**src/rtl/mmc1_mapper.sv**
```systemverilog
`default_nettype none
// ============================================================================
// Module   : mmc1_mapper
// Purpose  : MMC1 (iNES mapper 1) bank controller. CPU writes to $8000-$FFFF
//            are collected through a 5-bit serial shift register. Each
//            completed value is committed into one of four config registers:
//            control, chr0, chr1 or prg. The registers drive banked PRG/CHR
//            ROM addresses and the CIRAM mirroring/enable signals.
// Revision : 1.0 - initial release
// ----------------------------------------------------------------------------
// Parameters
//   PRG_AW    PRG ROM byte-address width (16 KB bank bits = PRG_AW-14, 1..4)
//   CHR_AW    CHR ROM byte-address width (4 KB bank bits = CHR_AW-12, 1..5)
//   WR_GUARD  cycles after an accepted write during which new writes drop
// Ports
//   clk_sys        in   system clock, rising edge
//   rst_n          in   synchronous reset, active low
//   prg_nce_in     in   CPU $8000-$FFFF select, active low
//   prg_a_in       in   CPU address [14:0]
//   prg_r_nw_in    in   CPU read(1)/write(0)
//   prg_d_in       in   CPU write data
//   chr_a_in       in   PPU address [13:0]
//   prg_rom_a_out  out  banked PRG ROM address
//   chr_rom_a_out  out  banked CHR ROM address
//   ciram_nce_out  out  CIRAM enable, active low
//   ciram_a10_out  out  CIRAM A10 (mirroring)
//   prg_ram_en_out out  PRG-RAM enable, active high
// Configuration macro
//   MMC1_CONSEC_GUARD_EN  when defined, write edges that arrive within
//                         WR_GUARD cycles of an accepted write are ignored
// ============================================================================
module mmc1_mapper #(
    parameter int PRG_AW   = 18,
    parameter int CHR_AW   = 17,
    parameter int WR_GUARD = 4
) (
    input  logic              clk_sys,
    input  logic              rst_n,
    input  logic              prg_nce_in,
    input  logic [14:0]       prg_a_in,
    input  logic              prg_r_nw_in,
    input  logic [7:0]        prg_d_in,
    input  logic [13:0]       chr_a_in,
    output logic [PRG_AW-1:0] prg_rom_a_out,
    output logic [CHR_AW-1:0] chr_rom_a_out,
    output logic              ciram_nce_out,
    output logic              ciram_a10_out,
    output logic              prg_ram_en_out
);

    localparam int c_PRG_BB = PRG_AW - 14;
    localparam int c_CHR_BB = CHR_AW - 12;

    logic [4:0] r_shift;
    logic [2:0] r_shift_cnt;
    logic [4:0] r_ctrl;
    logic [4:0] r_chr0;
    logic [4:0] r_chr1;
    logic [4:0] r_prg;
    logic       r_wr_prev;

    logic       w_wr;
    logic       w_accept;
    logic       w_guard_idle;
    logic [4:0] w_shift_next;
    logic [3:0] w_prg_bank;
    logic [4:0] w_chr_bank;
    logic       w_unused_d;

    assign w_wr     = ~prg_nce_in & ~prg_r_nw_in;
    // A held strobe counts once: only its rising edge is a write.
    assign w_accept = w_wr & ~r_wr_prev & w_guard_idle;
    // LSB-first: new bit enters at the top. After five bits the first one
    // has reached bit 0, so this is both the next shift and the commit value.
    assign w_shift_next = {prg_d_in[0], r_shift[4:1]};
    assign w_unused_d   = &{1'b0, prg_d_in[6:1]};

`ifdef MMC1_CONSEC_GUARD_EN
    localparam int c_GW = (WR_GUARD < 1) ? 1 : $clog2(WR_GUARD + 1);
    localparam logic [c_GW-1:0] c_GUARD_LOAD = c_GW'(WR_GUARD);

    logic [c_GW-1:0] r_guard;

    // Read-modify-write instructions hit the bus twice in a row; the
    // hold-off makes the second write of such a pair invisible.
    always_ff @(posedge clk_sys) begin
        if (!rst_n) begin
            r_guard <= '0;
        end else if (w_accept) begin
            r_guard <= c_GUARD_LOAD;
        end else if (r_guard != '0) begin
            r_guard <= r_guard - 1'b1;
        end
    end

    assign w_guard_idle = (r_guard == '0);
`else
    assign w_guard_idle = 1'b1;
`endif

    always_ff @(posedge clk_sys) begin
        if (!rst_n) begin
            r_shift     <= 5'd0;
            r_shift_cnt <= 3'd0;
            r_ctrl      <= 5'h0C;
            r_chr0      <= 5'd0;
            r_chr1      <= 5'd0;
            r_prg       <= 5'd0;
            r_wr_prev   <= 1'b0;
        end else begin
            r_wr_prev <= w_wr;
            if (w_accept) begin
                if (prg_d_in[7]) begin
                    // Reset write: drop partial value, force fixed-last PRG mode.
                    r_shift     <= 5'd0;
                    r_shift_cnt <= 3'd0;
                    r_ctrl      <= r_ctrl | 5'h0C;
                end else if (r_shift_cnt == 3'd4) begin
                    r_shift     <= 5'd0;
                    r_shift_cnt <= 3'd0;
                    case (prg_a_in[14:13])
                        2'd0:    r_ctrl <= w_shift_next;
                        2'd1:    r_chr0 <= w_shift_next;
                        2'd2:    r_chr1 <= w_shift_next;
                        default: r_prg  <= w_shift_next;
                    endcase
                end else begin
                    r_shift     <= w_shift_next;
                    r_shift_cnt <= r_shift_cnt + 3'd1;
                end
            end
        end
    end

    always_comb begin
        w_prg_bank = 4'd0;
        case (r_ctrl[3:2])
            2'd2:    w_prg_bank = prg_a_in[14] ? r_prg[3:0] : 4'd0;
            2'd3:    w_prg_bank = prg_a_in[14] ? 4'hF : r_prg[3:0];
            default: w_prg_bank = {r_prg[3:1], prg_a_in[14]};
        endcase
    end

    assign w_chr_bank = r_ctrl[4] ? (chr_a_in[12] ? r_chr1 : r_chr0)
                                  : {r_chr0[4:1], chr_a_in[12]};

    always_comb begin
        ciram_a10_out = 1'b0;
        case (r_ctrl[1:0])
            2'd0:    ciram_a10_out = 1'b0;
            2'd1:    ciram_a10_out = 1'b1;
            2'd2:    ciram_a10_out = chr_a_in[10];
            default: ciram_a10_out = chr_a_in[11];
        endcase
    end

    // Upper bank bits beyond the ROM size are dropped, so small ROMs wrap.
    assign prg_rom_a_out  = {w_prg_bank[c_PRG_BB-1:0], prg_a_in[13:0]};
    assign chr_rom_a_out  = {w_chr_bank[c_CHR_BB-1:0], chr_a_in[11:0]};
    assign ciram_nce_out  = ~chr_a_in[13];
    assign prg_ram_en_out = ~r_prg[4];

endmodule
`default_nettype wire

```
**config.mk**
```make
export PLATFORM = asap7
export DESIGN_NAME = mmc1_mapper
export DESIGN_NICKNAME = d
export VERILOG_FILES = /design/src/rtl/mmc1_mapper.sv
export SDC_FILE = /design/constraint.sdc
export NUM_CORES = 1
export LEC_CHECK = 0
export ABC_AREA = 1
export BUFFER_PORTS_ARGS = -buffer_cell BUFx2_ASAP7_75t_R
export CAP_MARGIN = 40
export CORE_UTILIZATION = 29
export CORNER = WC
export DETAILED_ROUTE_END_ITERATION = 8
export SYNTH_ARGS = -nofsm -noshare
export SYNTH_HDL_FRONTEND = slang
export SYNTH_SLANG_ARGS = --single-unit
```
**constraint.sdc**
```tcl
# times in ps, capacitances in fF
create_clock -name clk_sys -period 516 [get_ports clk_sys]
set_clock_uncertainty 15 [all_clocks]
set_input_delay 77.4 -clock clk_sys [delete_from_list [all_inputs] [get_ports clk_sys]]
set_output_delay 77.4 -clock clk_sys [all_outputs]
set_load 5 [all_outputs]
```
After elaboration in Yosys (flattened, before gate mapping)

Index checks and enable logic that the tools add are counted.

Flip-flop bits (word level): 29
Latch bits: 0
RAM bits: 0
Memory bits (read-only): 0
Input bits: 41
Output and inout bits: 38
Word-level logic and storage cells: 48
Memories kept: 0

Add/sub/neg operators: 1
$mul: 0
Div/mod/pow operators: 0
Order comparisons: 0
Eq/ne operators: 7
Shift-type cells: 0
Multiplexer cells: 13
Bitwise operators: 9
Reduce and logical (&&, ||, !) cells: 10

Operators by type and width:

| kind                | number |
|---|---|
| $mux 4              | 5 |
| $mux 5              | 4 |
| $reduce_and 4->1    | 4 |
| $eq 2x2->1 const B  | 4 |
| $pmux 4 s2          | 1 |
| $not 1->1           | 7 |
| $mux 3              | 2 |
| $eq 2x1->1 const B  | 2 |
| $logic_not 2->1     | 2 |
| $reduce_bool 2->1   | 2 |
| $add 3x1->3 const B | 1 |
| $eq 3x3->1 const B  | 1 |
| $pmux 1 s3          | 1 |
| $reduce_and 3->1    | 1 |
| $reduce_or 3->1     | 1 |
| $and 1x1->1         | 2 |

Depth between registers and ports, before layout

Gate-level depths: netlist (run 1).

Depth after elaboration: 4
Depth in mapped cells: 7
Gate-level depth less buffers: 6

Least setup slack after synthesis (run 1)

Ideal clock, no wire load.

Kind: reg-to-reg
Start point: register r_shift_cnt[0]
End point: register r_prg[4]
Setup time: 29.9 ps
Arrival time: 292.5 ps
Required time: 471.1 ps
Slack: 178.6 ps
Cell stages (with the launch flop): 6
Buffers on the path: 0
Period minus slack after synthesis: 337.4 ps
Cell sequence: DFFHQNx1 NAND2x2 NOR3x1 INVx3 OAI21x1 AOI21x1

Word-level cells in the longest chain between the ends: 2

RTL lines:

| item                              | line | source |
|---|---|---|
| from (decl)                       | 55   | `logic [2:0] r_shift_cnt;` |
| from (signal assigned)            | 129  | `r_shift_cnt <= r_shift_cnt + 3'd1;` |
| $eq 3x3->1                        | 118  | `end else if (r_shift_cnt == 3'd4) begin` |
| $reduce_and 4->1 (no source line) | --   |  |
| to (signal assigned)              | 125  | `default: r_prg <= w_shift_next;` |
| to (decl)                         | 59   | `logic [4:0] r_prg;` |

No other way between the ends.
A chain may end at the register's enable or synchronous reset.

Worst setup path in the final report (run 1)

Start point: register r_ctrl[4]
End point: output port chr_rom_a_out[14]

Word-level cells in the longest chain between the ends: 1

RTL lines:

| item                   | line | source |
|---|---|---|
| from (decl)            | 56   | `logic [4:0] r_ctrl;` |
| from (signal assigned) | 117  | `r_ctrl <= r_ctrl \| 5'h0C;` |
| from (signal assigned) | 122  | `2'd0: r_ctrl <= w_shift_next;` |
| $mux 5                 | 144  | `assign w_chr_bank = r_ctrl[4] ? (chr_a_in[12] ? r_chr1 : r_chr0)` |
| to (decl)              | 45   | `output logic [CHR_AW-1:0] chr_rom_a_out,` |

No other way between the ends.

==> results of run 1 <==
==> power groups by stage <==
stage | combinational (W) | clock (W) | sequential [W]
finish | 0.0000144 | 0.0000213 | 0.0000515
global route | 0.0000151 | 0.0000236 | 0.0000516
detailed placement | 0.0000146 | 0 | 0.0000536
global placement | 0.0000145 | 0 | 0.0000535
CTS | 0.0000146 | 0.0000218 | 0.0000515
floorplan | 0.0000181 | 0 | 0.0000535
==> final timing paths <==
| path | to | cells past startpoint |
|---|---|---|
| hold reg to reg | r_chr1[3] | 3 |
| setup / recovery | chr_rom_a_out[14] | 4 |
| setup reg to reg | r_chr0[2] | 5 |
| hold / removal | r_wr_prev | 2 |
==> layer usage <==
metal / part of all wire / global-route usage / vias to the layer above / routed length (um)
M1: - / - / 708 / -
M2: 0.40 / 0.0913 / 870 / 180
M3: 0.46 / 0.0785 / 57 / 203
M4: 0.092 / 0.0189 / 36 / 41
M5: 0.040 / 0.00904 / 14 / 18
M6: 0.0045 / 0.00320 / 0 / 2
M7: 0 / 0 / - / 0
==> kinds of logic after synthesis <==
family | count (synthesis) | synth area share
flops | 28 | 0.291
buf+inv | 73 | 0.157
simple gates | 67 | 0.300
xor+xnor | 1 | 0.00572
compound gates | 62 | 0.246
==> critical path: stages, from the launching register on <==
cell and delay, ps:
DFFHQNx1 107, NOR2x1 71, NOR2x1 32, AO21x1 37
BUFx2 42
==> sequential cells by signal, indices dropped and copies added (netlist names) <==
signal,flops
r_chr0,5
r_ctrl,5
r_wr_prev,1
r_shift,4
r_shift_cnt,3
r_prg,5
r_chr1,5
==> through the flow <==
stage	cell area, um^2	setup slack, ps	cells	utilization
final	29.9	51.2	301	0.315
after floorplan	28.0	179	231	-
after global placement	29.7	102	297	0.312
after detailed placement	29.7	101	297	0.312
after CTS	29.9	44.7	301	0.315
after global routing	29.9	27.4	301	0.315
==> area by class of cell <==
type,instances,area (um^2)
clock buffers,3,0.219
flip-flops and latches,28,8.16
inverters,39,1.81
clock inverters,1,0.0729
repair buffers,28,2.11
fillers,465,65.1
well taps,72,2.10
multi-input cells,130,15.5
==> Yosys cell counts <==
master	count	area share
AO21x1	10	0.031
AND2x2	2	0.0062
DFFHQNx1	28	0.29
INVx1	36	0.056
AND2x4	1	0.0052
OA21x2	3	0.011
NOR3x1	2	0.011
AND3x1	2	0.0062
OAI21x1	21	0.087
XOR2x2	1	0.0057
INVx4	1	0.0031
NOR2x2	6	0.031
BUFx6f	1	0.0052
BUFx3	4	0.012
NAND3x1	25	0.14
NAND2x2	3	0.016
BUFx2	29	0.075
AOI21x1	28	0.12
INVx2	1	0.0021
OR3x1	2	0.0062
INVx3	1	0.0026
NOR2x1	12	0.037
NAND2x1	12	0.037
==> results.sh, run 1 <==
export IMPL_syn_avg_cell_area_um2=0.121
export IMPL_grt_pass1_wl_um=746
export IMPL_synth_distinct_cells=23
export IMPL_fmax_mhz=2150
export IMPL_p_int_w=0.0000608
export IMPL_die_area_um2=140
export IMPL_finalHoldViolCount=0
export IMPL_slew_headroom=0.288
export IMPL_die_x_um=11.8
export IMPL_syn_cell_area_um2=28.0
export IMPL_clk_path_buf_depth=2
export IMPL_drive_above_1_share=0.227
export IMPL_grt_max_degree=25
export IMPL_area_growth_pct=6.81
export IMPL_outcome="finished clean"
export IMPL_ctsHtreeMaxLevel=1
export IMPL_netlist_instances=231
export IMPL_grt_setup_unrepaired="false"
export IMPL_cts_sinks=28
export IMPL_cp_startpoint="r_ctrl[4]"
export IMPL_final_cell_mix="INVx1 (35), BUFx2 (30), AOI21x1 (28), DFFHQNx1 (28), NAND3x1 (25)"
export IMPL_core_um2=95.0
export IMPL_path_max_fanout=9
export IMPL_fin_nets=271
export IMPL_cts_setup_buffers=0
export IMPL_io_pins=79
export IMPL_wl_per_cell_um=1.48
export IMPL_peakVddDrop_v=0.000754
export IMPL_power_density_nw_per_um2=2910
export IMPL_finalPower_w=0.0000872
export IMPL_drcViolationCount=0
export IMPL_switching_power_w=0.0000261
export IMPL_track_usage=0.0408
export IMPL_hold_start="rst_n"
export IMPL_initial_utilization=0.295
export IMPL_swShare=0.300
export IMPL_setup_violations=0
export IMPL_rows=36
export IMPL_num_vias=1685
export IMPL_combPwrFrac=0.165
export IMPL_grt_overflow_total=0
export IMPL_ant_nets=0
export IMPL_yosysSeqAreaShare=0.291
export IMPL_ys_warn_count=1
export IMPL_tightest_slew_ps=228
export IMPL_grt_pass1_vias=1720
export IMPL_whs_ps=7.29
export IMPL_rr_startpoint="r_wr_prev"
export IMPL_drv_slew=0
export IMPL_crit_arrival_ps=372
export IMPL_die_h_um=11.8
export IMPL_fin_crit_sh=0.901
export IMPL_hpwl_um=352
export IMPL_clk_pin_slew_ps=77
export IMPL_reg2reg_setup_slack_ps=110
export IMPL_power_leakage_nw=318
export IMPL_synth_seq_cells=28
export IMPL_cts_resized=0
export IMPL_cts_tree="built"
export IMPL_clkPwrFrac=0.245
export IMPL_final_common_cell="INVx1"
export IMPL_gp_congestion=0.535
export IMPL_numPortBuffers=26
export IMPL_crit_path_start_kind="flop"
export IMPL_cts_hold_buffers=0
export IMPL_vias_per_cell=5.60
export IMPL_diodes=0
export IMPL_crit_required_ps=424
export IMPL_final_setup_tns_ps=0
export IMPL_hold_class="in2reg"
export IMPL_worst_setup_path_type="reg2out"
export IMPL_critPathCaptureType="output port"
export IMPL_wirelength_um=445
export IMPL_syn_nets=272
export IMPL_drt_iter0_drc=27
export IMPL_cts_made_buffers=3
export IMPL_seq_power_share=0.590
export IMPL_clock_latency_ps=79
export IMPL_root_buffer="BUFx2"
export IMPL_maxCapViolations=0
export IMPL_layout_min_cycle_time_ps=465
export IMPL_firstDrtPassIters=2
Note: power is estimated with default switching activity, not from simulation.
==> run 2: changes to the inputs <==
--- a/config.mk
+++ b/config.mk
@@ -13,2 +13,3 @@
 export DETAILED_ROUTE_END_ITERATION = 8
+export GPL_TIMING_DRIVEN = 1
 export SYNTH_ARGS = -nofsm -noshare
==> constraint.sdc (replaced) <==
# times in ps, capacitances in fF
create_clock -name clk_sys -period 516 [get_ports clk_sys]
set_clock_uncertainty 15 [all_clocks]
set_input_delay 25.8 -clock clk_sys [delete_from_list [all_inputs] [get_ports clk_sys]]
set_output_delay 25.8 -clock clk_sys [all_outputs]
set_load 5 [all_outputs]
==> run 2 against run 1 <==
Compared with the run above: via count rose by 3.4%; critical path depth did not move; sequential share of layout area fell by 0.47 points; first-iteration DRC count fell by 81%; hold slack got worse by 6.0 ps; maximum frequency rose by 12%; wire length rose by 2.7%.
==> results.sh, run 2 (same netlist as run 1, synthesis figures left out) <==
export IMPL_outcome="finished clean"
export IMPL_die_x_um=11.8
export IMPL_cpPeakStageDelay_ps=107
export IMPL_core_um2=95.0
export IMPL_hold_class="in2reg"
export IMPL_crit_chain="NOR2x1 -> NOR2x1 -> AO21x1 -> BUFx2"
export IMPL_final_common_cell="BUFx2"
export IMPL_slew_headroom=0.281
export IMPL_wl_per_cell_um=1.48
export IMPL_fin_nets=279
export IMPL_area_growth_pct=8.69
export IMPL_diodes=0
export IMPL_drcViolationCount=0
export IMPL_die_area_um2=140
export IMPL_vias_per_cell=5.64
export IMPL_gp_congestion=0.525
export IMPL_power_leakage_nw=323
export IMPL_grt_max_degree=25
export IMPL_rows=36
export IMPL_initial_utilization=0.295
export IMPL_layout_min_cycle_time_ps=415
export IMPL_fin_crit_sh=0.804
export IMPL_root_buffer="BUFx2"
export IMPL_die_h_um=11.8
export IMPL_critPathCaptureType="output port"
export IMPL_crit_path_start_kind="flop"
export IMPL_path_max_fanout=9
export IMPL_setup_violations=0
export IMPL_cts_tree="built"
export IMPL_finalPower_w=0.0000885
export IMPL_crit_arrival_ps=374
export IMPL_cpLargestDelayFamily="flip-flops"
export IMPL_num_vias=1742
export IMPL_grt_overflow_total=0
export IMPL_cts_made_buffers=3
export IMPL_io_pins=79
export IMPL_whs_ps=1.25
export IMPL_placed_cell_area_um2=29.5
export IMPL_clock_latency_ps=83
export IMPL_final_setup_tns_ps=0
export IMPL_finalHoldViolCount=0
export IMPL_wirelength_um=457
export IMPL_maxCapViolations=0
export IMPL_grt_pass1_wl_um=762
export IMPL_stdcell_count=309
export IMPL_clk_pin_slew_ps=85
export IMPL_drt_iter0_drc=5
export IMPL_cp_common_cell="NOR2x1"
export IMPL_crit_required_ps=475
export IMPL_hpwl_um=342
export IMPL_power_density_nw_per_um2=2900
export IMPL_reg2reg_setup_slack_ps=121
export IMPL_fmax_mhz=2410
export IMPL_numPortBuffers=26
export IMPL_final_cell_mix="BUFx2 (38), INVx1 (35), AOI21x1 (28), DFFHQNx1 (28), NAND3x1 (25)"
export IMPL_firstDrtPassIters=2
export IMPL_ant_nets=0
export IMPL_drive_above_1_share=0.253
export IMPL_grt_setup_unrepaired="false"
export IMPL_path_buf_inv=1
export IMPL_fin_area_um2=30.5
export IMPL_crit_slowest_cell="DFFHQNx1"
export IMPL_track_usage=0.0419
export IMPL_tightest_slew_ps=230
export IMPL_clk_path_buf_depth=2
export IMPL_dpl_cell_count=296
export IMPL_ctsHtreeMaxLevel=1
export IMPL_drv_slew=0
export IMPL_peakVddDrop_v=0.000974
export IMPL_grt_pass1_vias=1691
export IMPL_cts_sinks=28
export IMPL_worst_setup_path_type="reg2out"
==> run 2: report_power, final <==
group	leakage, nW	internal [W]	switching (W)
Clock	3.89	0.00000548	0.0000163
Sequential	72.1	0.0000509	0.000000534
Combinational	247	0.00000494	0.00000993
Total	323	0.0000613	0.0000268
==> run 2: final timing paths <==
| check | startpoint | end | depth (start not counted) |
|---|---|---|---|
| setup / recovery | r_ctrl[4] | chr_rom_a_out[13] | 4 |
| setup reg to reg | r_wr_prev | r_chr1[3] | 5 |
| hold reg to reg | r_prg[3] | r_prg[3] | 3 |
| hold / removal | prg_d_in[0] | r_ctrl[4] | 4 |
==> run 2: tightest hold or removal path, cell delays in order <==
cell	delay, ps
BUFx2	23
BUFx2	41
NAND3x1	30
AOI21x1	14
==> run 2: layer usage <==
layer	track usage	up-vias	wire, um
M7	0	-	0
M2	0.0976	912	193
M3	0.0789	56	206
M5	0.0117	14	18
M1	-	724	-
M4	0.0151	36	36
M6	0.00320	0	2
==> run 2: area by class of cell <==
cell class              count  area, um^2
fillers                   477        64.5
multi-input cells         130        15.5
flip-flops and latches     28        8.16
repair buffers             36        2.64
well taps                  72        2.10
inverters                  39        1.81
clock buffers               3       0.219
clock inverters             1      0.0729
==> run 2: stage by stage <==
| step | utilization | setup WS [ps] |
|---|---|---|
| global route | 0.321 | 78.7 |
| finish | 0.321 | 101 |
| detailed placement | 0.311 | 124 |
| CTS | 0.321 | 96.2 |
| floorplan | - | 179 |
| global placement | 0.311 | 127 |
==> run 2: repair_timing <==
action                                 4_1_cts  5_1_grt
endpoints found under the hold margin       11        0
setup buffers                                0        0
resized for setup                            0        0
hold buffers                                 9        0
==> run 3: changes to the inputs <==
ABC_AREA = 0   (was 1)
clock period = 435 ps   (was 516 ps; I/O delays follow)
==> run 3 against run 2 <==
Compared with the run above: area after synthesis decreased by 13%; sequential share of layout area increased by 4.2 points; critical endpoint is now chr_rom_a_out[15]; total power grew 12%; clock power rose by 13%; global-route usage is 0.27 points higher; synthesized cell count fell by 9.5%; sequential cell count unchanged.
==> results.sh, run 3 <==
export IMPL_finalHoldViolCount=0
export IMPL_syn_nets=250
export IMPL_drive_above_1_share=0.393
export IMPL_grt_overflow_total=0
export IMPL_die_x_um=11.2
export IMPL_outcome="finished clean"
export IMPL_gp_congestion=0.513
export IMPL_grt_m4_usage=0.0176
export IMPL_num_vias=1701
export IMPL_synth_top_area_cell="DFFHQNx1"
export IMPL_ys_warn_count=1
export IMPL_fin_crit_sh=0.927
export IMPL_critPathCaptureType="output port"
export IMPL_wl_per_cell_um=1.56
export IMPL_wirelength_um=432
export IMPL_power_leakage_nw=336
export IMPL_yosysSeqAreaShare=0.336
export IMPL_crit_chain="INVx1 -> NAND2x1 -> NAND2x1 -> OA21x2 -> BUFx2"
export IMPL_worst_setup_path_type="reg2out"
export IMPL_tightest_slew_ps=150
export IMPL_cp_common_cell="NAND2x1"
export IMPL_cpPeakStageDelay_ps=98
export IMPL_crit_arrival_ps=366
export IMPL_cts_made_buffers=3
export IMPL_drcViolationCount=0
export IMPL_path_max_fanout=6
export IMPL_synth_seq_cells=28
export IMPL_grt_max_degree=23
export IMPL_grt_use_m3=0.0872
export IMPL_grt_pass1_vias=1651
export IMPL_vias_per_cell=6.14
export IMPL_grt_setup_unrepaired="false"
export IMPL_numPortBuffers=26
export IMPL_regArea_um2=8.16
export IMPL_crit_slowest_cell="DFFHQNx1"
export IMPL_final_cell_mix="BUFx2 (41), DFFHQNx1 (28), NOR2x1 (17), AND4x1 (17), INVx1 (13)"
export IMPL_slew_headroom=0.531
export IMPL_grt_pass1_wl_um=729
export IMPL_synth_distinct_cells=23
export IMPL_cts_resized=0
export IMPL_cts_setup_buffers=0
export IMPL_yosysTopAreaCellShare=0.336
export IMPL_syn_avg_cell_area_um2=0.116
export IMPL_layout_min_cycle_time_ps=403
export IMPL_m2_usage=0.0995
export IMPL_clk_path_buf_depth=2
export IMPL_peakVddDrop_v=0.000948
export IMPL_multi_input_area_um2=12.5
export IMPL_hold_class="in2reg"
export IMPL_setup_violations=0
export IMPL_die_h_um=11.2
export IMPL_clock_latency_ps=77
export IMPL_busiest_layer="M2"
export IMPL_synth_most_common_cell="BUFx2"
export IMPL_drt_iter0_drc=71
export IMPL_synth_commonest_cells="BUFx2 (38), DFFHQNx1 (28), AND4x1 (17), NOR2x1 (17), INVx1 (13)"
export IMPL_cts_sinks=28
export IMPL_maxCapViolations=0
export IMPL_power_density_nw_per_um2=3760
export IMPL_area_growth_pct=8.40
export IMPL_clk_pin_slew_ps=78
export IMPL_track_usage=0.0446
export IMPL_synth_area_leaders="DFFHQNx1 (34%), BUFx2 (11%), AND4x1 (7.1%)"
export IMPL_ctsHtreeMaxLevel=1
export IMPL_io_pins=79
export IMPL_crit_required_ps=398
export IMPL_die_area_um2=124
export IMPL_fin_nets=253
export IMPL_syn_cell_area_um2=24.3
export IMPL_ant_nets=0
export IMPL_fillCellCount=409
export IMPL_synthArstFlopShare=0
export IMPL_whs_ps=3.87
export IMPL_cts_tree="built"
export IMPL_synth_ff_type="DFFHQNx1"
export IMPL_rows=33
export IMPL_drv_slew=0
export IMPL_initial_utilization=0.299
export IMPL_netlist_instances=209
export IMPL_final_common_cell="BUFx2"
export IMPL_diodes=0
export IMPL_crit_path_start_kind="flop"
export IMPL_hpwl_um=333
export IMPL_root_buffer="BUFx2"
export IMPL_final_setup_tns_ps=0
export IMPL_core_um2=81.3
export IMPL_firstDrtPassIters=4
export IMPL_final_util=0.324
export IMPL_fmax_mhz=2480
[run 3: cell count changes after synthesis, moves of 9 or more]
| cell | before | now |
|---|---|---|
| NAND3x1 | 25 | 0 |
| BUFx2 | 29 | 38 |
| AO21x2 | 0 | 10 |
| AND4x1 | 0 | 17 |
| INVx1 | 36 | 13 |
| AOI21x1 | 28 | 4 |
| AND2x2 | 2 | 12 |
| OAI21x1 | 21 | 11 |
[run 3: per-stage QoR]
step	instances	power, W	cell area (um^2)	setup WS, ps
2_1_floorplan	209	0.0000801	24.3	78.4
3_3_place_gp	265	0.0000758	25.5	58.0
5_1_grt	277	0.000102	26.3	9.82
3_5_place_dp	265	0.0000759	25.5	57.0
6_report	277	0.0000990	26.3	31.9
4_1_cts	277	0.0000999	26.3	28.8
[run 3: path summary, 6_finish.rpt]
path | start | to | slack [ps] | cells past startpoint
setup / recovery | r_ctrl[4] | chr_rom_a_out[15] | 32 | 5
hold / removal | prg_nce_in | r_shift_cnt[2] | 4 | 4
setup reg to reg | r_shift_cnt[1] | r_prg[0] | 51 | 4
hold reg to reg | r_shift[1] | r_chr0[0] | 75 | 2
[run 3: logic make-up (layout without fill, tap and decap cells)]
logic type	after synthesis	in the layout	share of synthesized area
buffers and inverters	56	58	0.152
XOR/XNOR	1	1	0.00660
AO/OA/AOI/OAI	48	48	0.214
flip-flops	28	28	0.336
AND/OR/NAND/NOR	76	76	0.292
[run 3: where the power goes]
| group | leakage (nW) | switching, W | internal, W |
|---|---|---|---|
| combinational | 260 | 0.00000838 | 0.00000516 |
| sequential | 72.1 | 0.000000421 | 0.0000600 |
| clock | 3.89 | 0.0000182 | 0.00000648 |
[run 3: final cells by class]
type,instances,share of cell area
Multi-Input combinational cell,125,0.473
Sequential cell,28,0.310
Timing Repair Buffer,38,0.105
Tap cell,66,0.0730
Inverter,16,0.0282
Clock buffer,3,0.00830
Clock inverter,1,0.00277
[run 3: worst max-delay path, delay by kind of cell, from the launching register on]
family,cells,cell delay (ps)
flops,1,98
buf+inv,2,85
compound gates,1,33
simple gates,2,68
[run 3: what timing repair did]
item,4_1_cts,5_1_grt
setup endpoints to repair,0,0
hold buffers,8,0
endpoints found under the hold margin,6,0
[run 3: per-layer routing]
metal / routed length (um) / vias up
M3: 202 / 78
M1: - / 700
M4: 37 / 51
M6: 0 / 0
M2: 174 / 864
M7: 0 / -
M5: 16 / 8
